[src/rtl/wash_cycle_sequencer.sv]
// Washing-machine programme sequencer: fill / wash / drain / rinse / spin with
// per-mode timing, level-sensor timeouts, pause, and a door interlock.
module wash_cycle_sequencer #(
  parameter int CW            = 8,
  parameter int WASH_QUICK    = 4,
  parameter int WASH_NORMAL   = 8,
  parameter int WASH_HEAVY    = 12,
  parameter int RINSE_CYC     = 4,
  parameter int SPIN_CYC      = 6,
  parameter int LEVEL_TIMEOUT = 15
) (
  input  logic       clk,
  input  logic       rst,
  input  logic       start,
  input  logic [1:0] mode,
  input  logic       door_closed,
  input  logic       level_full,
  input  logic       level_empty,
  input  logic       pause,
  input  logic       fault_clr,
  output logic       valve_in,
  output logic       motor_wash,
  output logic       motor_spin,
  output logic       pump,
  output logic       door_lock,
  output logic       busy,
  output logic       done,
  output logic       fault,
  output logic [2:0] phase
);

  typedef enum logic [2:0] {
    S_IDLE  = 3'd0,
    S_FILL  = 3'd1,
    S_WASH  = 3'd2,
    S_DRAIN = 3'd3,
    S_RINSE = 3'd4,
    S_SPIN  = 3'd5,
    S_DONE  = 3'd6,
    S_FAULT = 3'd7
  } state_t;

  localparam logic [CW-1:0] L_LEVEL  = CW'(LEVEL_TIMEOUT - 1);
  localparam logic [CW-1:0] L_QUICK  = CW'(WASH_QUICK - 1);
  localparam logic [CW-1:0] L_NORMAL = CW'(WASH_NORMAL - 1);
  localparam logic [CW-1:0] L_HEAVY  = CW'(WASH_HEAVY - 1);
  localparam logic [CW-1:0] L_RINSE  = CW'(RINSE_CYC - 1);
  localparam logic [CW-1:0] L_SPIN   = CW'(SPIN_CYC - 1);

  state_t        state_q;
  logic [CW-1:0] cnt_q;
  logic [1:0]    rinse_left_q;
  logic          rinse_flag_q;
  logic [1:0]    mode_q;
  logic [CW-1:0] wash_load;

  always_comb begin
    case (mode_q)
      2'd1:    wash_load = L_NORMAL;
      2'd2:    wash_load = L_HEAVY;
      default: wash_load = L_QUICK;
    endcase
  end

  always_ff @(posedge clk or posedge rst) begin
    if (rst) begin
      state_q      <= S_IDLE;
      cnt_q        <= '0;
      rinse_left_q <= '0;
      rinse_flag_q <= 1'b0;
      mode_q       <= '0;
    end else begin
      case (state_q)
        S_IDLE: begin
          if (start && door_closed) begin
            mode_q       <= mode;
            rinse_flag_q <= 1'b0;
            rinse_left_q <= (mode == 2'd2) ? 2'd2 : (mode == 2'd3) ? 2'd0 : 2'd1;
            cnt_q        <= L_LEVEL;
            state_q      <= (mode == 2'd3) ? S_DRAIN : S_FILL;
          end
        end
        S_DONE:  state_q <= S_IDLE;
        S_FAULT: if (fault_clr) state_q <= S_IDLE;
        default: begin
          // Door interlock outranks pause and every normal exit.
          if (!door_closed) begin
            state_q <= S_FAULT;
          end else if (!pause) begin
            case (state_q)
              S_FILL: begin
                if (level_full) begin
                  state_q <= rinse_flag_q ? S_RINSE : S_WASH;
                  cnt_q   <= rinse_flag_q ? L_RINSE : wash_load;
                end else if (cnt_q == '0) begin
                  state_q <= S_FAULT;
                end else begin
                  cnt_q <= cnt_q - 1'b1;
                end
              end
              S_WASH: begin
                if (cnt_q == '0) begin
                  state_q <= S_DRAIN;
                  cnt_q   <= L_LEVEL;
                end else begin
                  cnt_q <= cnt_q - 1'b1;
                end
              end
              S_RINSE: begin
                if (cnt_q == '0) begin
                  state_q      <= S_DRAIN;
                  cnt_q        <= L_LEVEL;
                  rinse_left_q <= rinse_left_q - 1'b1;
                end else begin
                  cnt_q <= cnt_q - 1'b1;
                end
              end
              S_DRAIN: begin
                if (level_empty) begin
                  if (rinse_left_q != '0) begin
                    state_q      <= S_FILL;
                    cnt_q        <= L_LEVEL;
                    rinse_flag_q <= 1'b1;
                  end else begin
                    state_q <= S_SPIN;
                    cnt_q   <= L_SPIN;
                  end
                end else if (cnt_q == '0) begin
                  state_q <= S_FAULT;
                end else begin
                  cnt_q <= cnt_q - 1'b1;
                end
              end
              S_SPIN: begin
                if (cnt_q == '0) state_q <= S_DONE;
                else             cnt_q   <= cnt_q - 1'b1;
              end
              default: ;
            endcase
          end
        end
      endcase
    end
  end

  always_comb begin
    valve_in   = 1'b0;
    motor_wash = 1'b0;
    motor_spin = 1'b0;
    pump       = 1'b0;
    door_lock  = 1'b0;
    done       = 1'b0;
    fault      = 1'b0;
    case (state_q)
      S_FILL: begin
        valve_in  = !pause;
        door_lock = 1'b1;
      end
      S_WASH, S_RINSE: begin
        motor_wash = !pause;
        door_lock  = 1'b1;
      end
      S_DRAIN: begin
        pump      = !pause;
        door_lock = 1'b1;
      end
      S_SPIN: begin
        motor_spin = !pause;
        pump       = !pause;
        door_lock  = 1'b1;
      end
      S_DONE: done = 1'b1;
      S_FAULT: begin
        fault = 1'b1;
        pump  = 1'b1;
      end
      default: ;
    endcase
  end

  assign busy  = (state_q != S_IDLE);
  assign phase = state_q;

endmodule

[config.mk]
export PLATFORM = ihp-sg13g2
export DESIGN_NAME = wash_cycle_sequencer
export DESIGN_NICKNAME = d
export VERILOG_FILES = /design/src/rtl/wash_cycle_sequencer.sv
export SDC_FILE = /design/constraint.sdc
export NUM_CORES = 1
export LEC_CHECK = 0
export ABC_CLOCK_PERIOD_IN_PS = 2800
export BUFFER_PORTS_ARGS = -buffer_cell sg13g2_buf_2
export CAP_MARGIN = 5
export CORE_ASPECT_RATIO = 1.1
export CORE_UTILIZATION = 30
export CTS_CLUSTER_DIAMETER = 150
export DETAILED_ROUTE_END_ITERATION = 7
export PLACE_DENSITY = 0.58
export SYNTH_ARGS = -nofsm -noshare
export SYNTH_HDL_FRONTEND = slang
export SYNTH_SLANG_ARGS = --single-unit
export TNS_END_PERCENT = 30
[constraint.sdc]
create_clock -name clk -period 2.8 [get_ports clk]
set_input_delay 0.14 -clock clk [delete_from_list [all_inputs] [get_ports clk]]
set_output_delay 0.14 -clock clk [all_outputs]
set_load 0.01 [all_outputs]
==> results.py, run 1 <==
metrics = {
    "status": {
        "outcome": "finished clean",
    },
    "clocking": {
        "htree_num_levels": 2,
        "clock_latency_ps": 180,
        "clock_path_buffers": 2,
        "clk_pin_slew_ps": 40,
        "cts_setup_buffers": 0,
        "cts.repair.resized": 0,
        "cts_made_buffers": 5,
        "ctsHoldBuffers": 0,
        "tritoncts": "done",
        "numClockSinks": 16,
        "cts_root_buffer": "buf_4",
    },
    "pwr": {
        "power_switching_w": 0.000503,
        "combPwrFrac_pct": 51.3,
        "power_density_nw_per_um2": 450,
        "p_int_w": 0.000775,
        "clkPwrFrac_pct": 9.1,
        "switching_share_pct": 39.3,
        "p_leak_nw": 355,
        "seqPwrFrac_pct": 39.6,
        "vdd_drop_max_uv": 2340,
    },
    "layout": {
        "n_antenna_cell": 0,
        "finalNonFillerCells": 226,
        "areaGrowthSynthToFinish_pct": 6.25,
        "drive_above_1_share_pct": 16.4,
        "layout_commonest_cell": "o21ai_1",
        "nets": 238,
        "final_cell_mix": "o21ai_1, buf_2, nor2_1, a21oi_1, buf_1",
    },
    "setup_path": {
        "max_stage_delay_ps": 250,
        "critPathTopFamily": "buffers and inverters",
        "reg2reg_to": "cnt_q[1]",
        "required_ps": 2660,
        "rrSetupSlack_ps": 1390,
        "worstRegToRegCells": 7,
        "critPathLaunchType": "flip-flop",
        "path_cells": "buf_1 > buf_1 > nor2_1 > o21ai_1 > and2_1 > buf_2",
        "crit_buf_inv": 3,
        "endpoint_kind": "primary output",
        "critPathMaxFanout": 8,
        "slowest_stage": "dfrbpq_1",
        "path_common_cell": "buf_1",
        "rr_startpoint": "phase[1]",
        "cp.arrival_ps": 1290,
        "path_class": "reg2out",
    },
    "floorplan": {
        "rows": 25,
        "tap_cells": 0,
        "start_util_pct": 31.7,
        "die_w_um": 125,
        "die-area_um2": 16700,
        "die_h_um": 134,
        "pin_count": 21,
        "core-area_um2": 8440,
    },
    "timing": {
        "setup_viol": 0,
        "timing.final.crit_share_pct": 50.9,
        "rsz0062_at_grt": "false",
        "min_period_ps": 1430,
        "tns_ps": 0,
        "drv_fanout": 0,
        "relSlewSlack_pct": 88.1,
        "maxSlewViolCount": 0,
        "hold_viol_final": 0,
        "fmax_ghz": 0.701,
        "finalClockSkew_ps": 4.85,
        "worst_pin_slew_ps": 298,
    },
    "logic_synthesis": {
        "synthesis.nets": 206,
        "ys_warn_count": 1,
        "netlist_instances": 196,
        "avgSynthCellArea_um2": 13.6,
        "ys_types": 37,
        "synth_area_um2": 2670,
        "yosysSeqAreaShare_pct": 29.3,
        "ys_ff_latch": 16,
        "synth_top_flop_cell": "dfrbpq_1",
    },
    "job": {
        "max_cap_viol_count": 0,
    },
    "drt": {
        "ant_nets": 0,
        "drt_iter0_drc": 75,
        "dr.pass1.iters": 4,
        "wirelength_um": 5970,
        "drc": 0,
        "wire_per_inst_um": 26.4,
        "vias": 1533,
        "avgViaCountPerCell": 6.78,
    },
    "global_route": {
        "grt_pass1_wl_um": 9680,
        "overflow": 0,
        "grt_max_degree": 9,
        "grt_use_total_pct": 5.20,
        "grt_pass1_vias": 1535,
        "antenna_found_initial": 0,
    },
    "placed_design": {
        "dp_cells": 221,
        "port_buffers": 20,
        "place_hpwl_um": 4800,
        "gp_congestion": 0.492,
    },
    "min_path": {
        "hold_class": "in2reg",
        "hp-start": "mode[0]",
        "holdPathEnd": "mode_q[0]",
        "hold_depth": 2,
    },
}
## power by group through the flow
stage | clock network, W | logic [W] | registers [W]
finish | 0.000116 | 0.000656 | 0.000506
global route | 0.000130 | 0.000736 | 0.000518
CTS | 0.000120 | 0.000656 | 0.000507
detailed placement | 0 | 0.000653 | 0.000509
global placement | 0 | 0.000653 | 0.000508
floorplan | 0 | 0.000541 | 0.000492
## synthesized netlist by cell type, types with 4 or more instances
master	instances	share of area, %
nand3_1	8	2.7
dfrbpq_1	16	29
nor3_1	8	2.7
a21o_1	7	3.3
buf_4	7	3.8
nor2_1	17	4.6
a21oi_1	17	5.8
inv_1	7	1.4
nand3b_1	6	2.9
or3_1	4	1.9
o21ai_1	23	7.8
nand2b_1	5	1.7
or2_1	4	1.4
nor2b_1	11	3.7
a221oi_1	10	5.4
nand2_1	8	2.2
and2_1	7	2.4
## worst reg2reg max path: cells and delay by family, from the launching register on
family / cells / stage delay, ps
simple gates: 1 / 190
buf+inv: 2 / 350
compound gates: 4 / 550
flops: 1 / 220
## flip-flops by register name (all words and copies together), names as in the netlist
| signal | flops |
|---|---|
| rinse_left_q | 2 |
| cnt_q | 8 |
| phase | 3 |
| rinse_flag_q | 1 |
| mode_q | 2 |
## layer usage
metal   vias up  global-route usage [%]  wire length, µm
Metal1      779                       -                -
Metal5        -                       0                0
Metal2      700                    13.2             2980
Metal4        0                  0.0289              300
Metal3       54                    8.18             2690
## cell type report
class                           instances  area, µm²
Timing Repair Buffer                   37        305
Multi-Input combinational cell        158       1620
Fill cell                             592       5600
Sequential cell                        16        784
Clock buffer                            5       72.6
Inverter                               10       59.9
## per-stage QoR
stage	cell area, µm²	hold WS (ps)	util [%]	total power (W)	setup WS [ps]
finish	2840	171	33.7	0.00128	1370
global route	2840	173	33.7	0.00138	1260
CTS	2840	164	33.7	0.00128	1370
detailed placement	2770	290	32.8	0.00116	1440
floorplan	2670	269	-	0.00103	1690
global placement	2770	289	32.8	0.00116	1480
## kinds of logic (layout without fill, tap and decap cells)
group           Yosys count  in the layout  share of synthesized area, %
compound gates           60             60                          23.7
buf+inv                  22             52                          10.1
flops                    16             16                          29.3
mux                       4              4                          2.78
simple gates             94             94                          34.1
## worst max path at each step
stage / startpoint / end / slack [ps] / depth (start not counted)
3_3_place_gp: phase[2] / rinse_left_q[0] / 1480 / 7
6_report: phase[2] / pump / 1370 / 6
5_1_grt: phase[2] / pump / 1260 / 6
3_5_place_dp: phase[1] / cnt_q[1] / 1440 / 7
4_1_cts: phase[1] / motor_wash / 1370 / 6
2_1_floorplan: phase[2] / phase[0] / 1690 / 6
Note: power is estimated with default switching activity, not from simulation.
==> run 2, diff against run 1 <==
- ABC_CLOCK_PERIOD_IN_PS: 2800 -> 1400
- clock period: 2.8 -> 1.4 ns (I/O delays scaled with it)
==> run 2 against run 1 <==
Effect of this change:
- via count rose by 0.78%
- core utilization rose by 0.43 points
- largest cell class unchanged
- critical endpoint is now cnt_q[5]
- global-route usage barely moved
- clock power rose by 110%
==> results.py, run 2 (synthesis results as in run 1) <==
metrics = {
    "layout": {
        "final_cell_mix": "o21ai_1, buf_1, buf_2, nor2_1, a21oi_1",
        "n_antenna_cell": 0,
        "layout_commonest_cell": "o21ai_1",
        "finalNonFillerCells": 231,
        "design_area_um2": 2880,
        "largest_reg_flops": 8,
        "fillCellCount": 574,
        "drive_above_1_share_pct": 16.0,
        "nets": 243,
        "final_core_util_pct": 34.1,
        "top_register": "cnt_q",
        "areaGrowthSynthToFinish_pct": 7.60,
    },
    "drt": {
        "avgViaCountPerCell": 6.69,
        "wire_per_inst_um": 25.8,
        "vias": 1545,
        "drt_iter0_drc": 111,
        "drc": 0,
        "dr.pass1.iters": 5,
        "wirelength_um": 5970,
        "ant_nets": 0,
    },
    "setup_path": {
        "path_cells": "buf_1 > nor2b_1 > a21o_1 > a21o_1 > mux2_1 > a21oi_1",
        "reg2reg_to": "cnt_q[5]",
        "path_class": "reg2reg",
        "critPathMaxFanout": 7,
        "worstRegToRegCells": 6,
        "rr_startpoint": "phase[1]",
        "rrSetupSlack_ps": 130,
        "slowest_stage": "dfrbpq_1",
        "critPathLaunchType": "flip-flop",
        "max_stage_delay_ps": 240,
        "required_ps": 1460,
        "cp.arrival_ps": 1330,
        "endpoint_kind": "flip-flop",
        "path_common_cell": "a21o_1",
    },
    "clocking": {
        "clock_path_buffers": 2,
        "cts.repair.resized": 0,
        "tritoncts": "done",
        "cts_setup_buffers": 0,
        "clk_pin_slew_ps": 40,
        "cts_made_buffers": 5,
        "clock_latency_ps": 180,
        "ctsHoldBuffers": 0,
        "cts_root_buffer": "buf_4",
        "numClockSinks": 16,
        "htree_num_levels": 2,
    },
    "placed_design": {
        "dpl_cell_area_um2": 2800,
        "place_hpwl_um": 4750,
        "gp_congestion": 0.490,
        "port_buffers": 20,
        "dp_slack_ps": 141,
        "dp_cells": 226,
    },
    "status": {
        "outcome": "finished clean",
    },
    "min_path": {
        "holdPathEnd": "mode_q[0]",
        "hp-start": "mode[0]",
        "hold_class": "in2reg",
        "hold_depth": 2,
    },
    "timing": {
        "worst_pin_slew_ps": 272,
        "maxSlewViolCount": 0,
        "worst_slack_ps": 126,
        "timing.final.crit_share_pct": 91.0,
        "rsz0062_at_grt": "false",
        "finalClockSkew_ps": 4.07,
        "tns_ps": 0,
        "hold_viol_final": 0,
        "fmax_ghz": 0.785,
        "drv_fanout": 0,
        "relSlewSlack_pct": 89.2,
        "min_period_ps": 1270,
        "setup_viol": 0,
    },
    "floorplan": {
        "die_h_um": 134,
        "rows": 25,
        "die-area_um2": 16700,
        "die_w_um": 125,
        "core-area_um2": 8440,
        "tap_cells": 0,
        "start_util_pct": 31.7,
        "pin_count": 21,
    },
    "global_route": {
        "overflow": 0,
        "antenna_found_initial": 0,
        "grt_max_degree": 9,
        "grt_pass1_wl_um": 9670,
        "grt_pass1_vias": 1572,
        "grt_use_total_pct": 5.18,
    },
    "pwr": {
        "vdd_drop_max_uv": 4730,
        "p_leak_nw": 355,
        "power_density_nw_per_um2": 899,
    },
    "job": {
        "max_cap_viol_count": 0,
    },
}
-- run 2: layer usage --
| layer | global-route usage, % | up-vias | routed length (µm) |
|---|---|---|---|
| Metal5 | 0 | - | 27 |
| Metal4 | 0.433 | 3 | 316 |
| Metal3 | 8.18 | 59 | 2690 |
| Metal2 | 12.8 | 694 | 2930 |
| Metal1 | - | 789 | - |
-- run 2: worst max-delay path by stage --
stage | startpoint | to | slack [ps] | cells past startpoint
3_3_place_gp | phase[1] | cnt_q[5] | 160 | 6
3_5_place_dp | phase[1] | cnt_q[5] | 140 | 6
4_1_cts | phase[1] | cnt_q[5] | 120 | 6
5_1_grt | phase[1] | cnt_q[5] | 20 | 6
2_1_floorplan | phase[2] | phase[0] | 290 | 6
6_report | phase[1] | cnt_q[5] | 130 | 6
-- run 2: power breakdown --
| part | total, W | internal, W | switching (W) |
|---|---|---|---|
| clock network | 0.000240 | 0.000131 | 0.000109 |
| logic | 0.00133 | 0.000558 | 0.000774 |
| registers | 0.00101 | 0.000879 | 0.000134 |
| total | 0.00258 | 0.00157 | 0.00102 |
-- run 2: layout make-up --
class	count	area, µm²	area share [%]
Sequential cell	16	784	27.3
Clock buffer	5	72.6	2.52
Multi-Input combinational cell	158	1620	56.3
Inverter	10	59.9	2.08
Timing Repair Buffer	42	341	11.9
-- run 2: through the flow --
step                hold WS [ps]  power [W]
global route                89.6    0.00279
detailed placement           288    0.00233
floorplan                    199    0.00206
global placement             290    0.00234
CTS                         95.5    0.00258
finish                      96.6    0.00258
-- run 2: worst max-delay path, delay by kind of cell (launching register included) --
kind	cells	cell delay (ps)
AO/OA/AOI/OAI	3	400
AND/OR/NAND/NOR	1	130
multiplexers	1	210
flip-flops	1	240
buffers and inverters	1	170
==> run 3, diff against run 2 <==
- ABC_CLOCK_PERIOD_IN_PS: 1400 -> 1150
- PLACE_DENSITY: 0.58 -> 0.6
- clock period: 1.4 -> 1.15 ns (I/O delays scaled with it)
==> run 3 against run 2 <==
Effect of this change:
- the run now ends with negative setup slack unresolved
- critical path type unchanged
- worst hold slack got worse by 3.1 ps
- wire length rose by 11%
- clock skew rose by 4.0 ps
- global-route usage is 0.34 points higher
- non-clock buffer count rose by 41
- flip-flop and latch count is the same
- critical path depth unchanged
==> results.py, run 3 (synthesis results as in run 1) <==
metrics = {
    "pwr": {
        "vdd_drop_max_uv": 6010,
        "power_w": 0.00358,
        "seqPwrFrac_pct": 33.1,
        "combPwrFrac_pct": 58.6,
        "p_leak_nw": 328,
        "clkPwrFrac_pct": 8.3,
        "power_switching_w": 0.00137,
        "switching_share_pct": 38.4,
        "p_int_w": 0.00221,
        "power_density_nw_per_um2": 1080,
    },
    "floorplan": {
        "die_w_um": 125,
        "die-area_um2": 16700,
        "pin_count": 21,
        "rows": 25,
        "tap_cells": 0,
        "start_util_pct": 31.7,
        "core-area_um2": 8440,
        "die_h_um": 134,
    },
    "setup_path": {
        "reg2reg_to": "cnt_q[1]",
        "cp.arrival_ps": 1240,
        "rr_startpoint": "cnt_q[5]",
        "critPathLaunchType": "flip-flop",
        "endpoint_kind": "flip-flop",
        "required_ps": 1220,
        "worstRegToRegCells": 6,
        "critPathMaxFanout": 2,
        "rrSetupSlack_ps": -20,
        "path_class": "reg2reg",
    },
    "clocking": {
        "htree_num_levels": 2,
        "cts_made_buffers": 5,
        "clock_latency_ps": 190,
        "clock_path_buffers": 2,
        "cts_root_buffer": "buf_4",
        "ctsHoldBuffers": 0,
        "numClockSinks": 16,
        "clk_pin_slew_ps": 40,
        "tritoncts": "done",
    },
    "timing": {
        "drv_fanout": 0,
        "maxSlewViolCount": 0,
        "fmax_ghz": 0.858,
        "finalClockSkew_ps": 8.08,
        "worst_pin_slew_ps": 276,
        "min_period_ps": 1170,
        "relSlewSlack_pct": 89.0,
        "setup_viol": 2,
        "hold_viol_final": 0,
        "timing.final.crit_share_pct": 101,
        "worst_slack_ps": -15.5,
        "rsz0062_at_grt": "true",
    },
    "placed_design": {
        "gp_congestion": 0.521,
        "dp_slack_ps": -25.3,
        "place_hpwl_um": 5210,
        "port_buffers": 20,
    },
    "global_route": {
        "metal3_usage_pct": 8.73,
        "antenna_found_initial": 0,
        "use_metal2_pct": 13.8,
        "grt_pass1_vias": 1736,
        "grt_use_total_pct": 5.52,
        "grt_max_degree": 9,
        "overflow": 0,
        "top_usage_layer": "Metal2",
        "use_metal4_pct": 0.231,
        "grt_pass1_wl_um": 10400,
    },
    "job": {
        "max_cap_viol_count": 0,
    },
    "min_path": {
        "hold_class": "in2reg",
        "holdPathEnd": "mode_q[0]",
        "hold_depth": 2,
        "hp-start": "mode[0]",
    },
    "layout": {
        "nets": 284,
        "largest_reg_flops": 8,
        "layout_commonest_cell": "buf_1",
        "top_register": "cnt_q",
        "final_cell_mix": "buf_1, buf_2, o21ai_1, nor2_1, a21oi_1",
        "fillCellCount": 581,
        "areaGrowthSynthToFinish_pct": 24.3,
        "drive_above_1_share_pct": 26.8,
        "n_antenna_cell": 0,
    },
    "status": {
        "outcome": "complete, but fails checks",
        "violations": "negative setup slack",
    },
    "drt": {
        "wl_metal3_um": 2930,
        "dr_wl_metal4_um": 338,
        "vias": 1717,
        "drc": 0,
        "wire_per_inst_um": 24.4,
        "wirelength_um": 6630,
        "avgViaCountPerCell": 6.31,
        "ant_nets": 0,
        "drt_iter0_drc": 130,
        "wl_metal2_um": 3360,
        "dr.pass1.iters": 4,
    },
}
run 3: cell types whose count changed in the layout (fill, tap and decap cells not counted), moves of 2 or more:
| cell | change |
|---|---|
| buf_1 | +22 |
| dfrbpq_1 | -4 |
| buf_8 | +2 |
| a21oi_1 | -4 |
| dfrbpq_2 | +4 |
| buf_4 | +3 |
| nor2_1 | -2 |
| a21oi_2 | +4 |
| buf_2 | +14 |
| nor2_2 | +2 |
| nor2b_2 | +3 |
| nor2b_1 | -3 |
run 3: worst max-delay path: stages (launching register included):
cell	delay (ps)
dfrbpq_1	180
nor4_1	270
buf_1	140
nand4_1	130
a22oi_1	110
a221oi_1	100
a21o_1	130
run 3: worst max path at each step:
stage	from	to	slack [ps]	depth (start not counted)
6_report	cnt_q[5]	cnt_q[1]	-20	6
5_1_grt	cnt_q[5]	cnt_q[3]	-70	7
4_1_cts	cnt_q[2]	cnt_q[6]	0.2	6
3_5_place_dp	phase[0]	cnt_q[4]	-30	6
3_3_place_gp	phase[0]	cnt_q[4]	-20	6
2_1_floorplan	phase[2]	phase[0]	40	6
run 3: final cells by class:
type                            instances  area, µm²  area share (%)
Multi-Input combinational cell        158       1680            50.6
Inverter                               10       59.9            1.80
Clock buffer                            5       72.6            2.18
Sequential cell                        16        791            23.8
Timing Repair Buffer                   83        719            21.6
run 3: power groups by stage:
stage               clock network, W  logic, W  registers (W)
floorplan                          0   0.00132        0.00120
global placement                   0   0.00189        0.00118
detailed placement                 0   0.00189        0.00118
CTS                         0.000301   0.00193        0.00117
global route                0.000334   0.00232        0.00121
finish                      0.000297   0.00210        0.00119
run 3: per-layer routing:
layer   vias up  share of wire (%)
Metal4        2                5.1
Metal1      877                  -
Metal2      787                 51
Metal3       51                 44
Metal5        -              0.060
run 3: what timing repair did:
| action | 4_1_cts | 5_1_grt |
|---|---|---|
| setup buffers | 1 | 6 |
| endpoints found under the setup margin | 6 | 16 |
| pin swaps | 2 | 14 |
| gates resized for setup | 4 | 27 |
run 3: metrics by stage:
stage               cell area, µm²  utilization, %  setup TNS, ps  hold WS [ps]  instances
CTS                           3180            37.6              0          86.8        266
finish                        3320            39.4          -23.7          93.5        272
floorplan                     2670               -              0           187        196
detailed placement            3080            36.5          -45.7           282        260
global placement              3080            36.5          -18.7           281        260
global route                  3320            39.4           -450          83.8        272
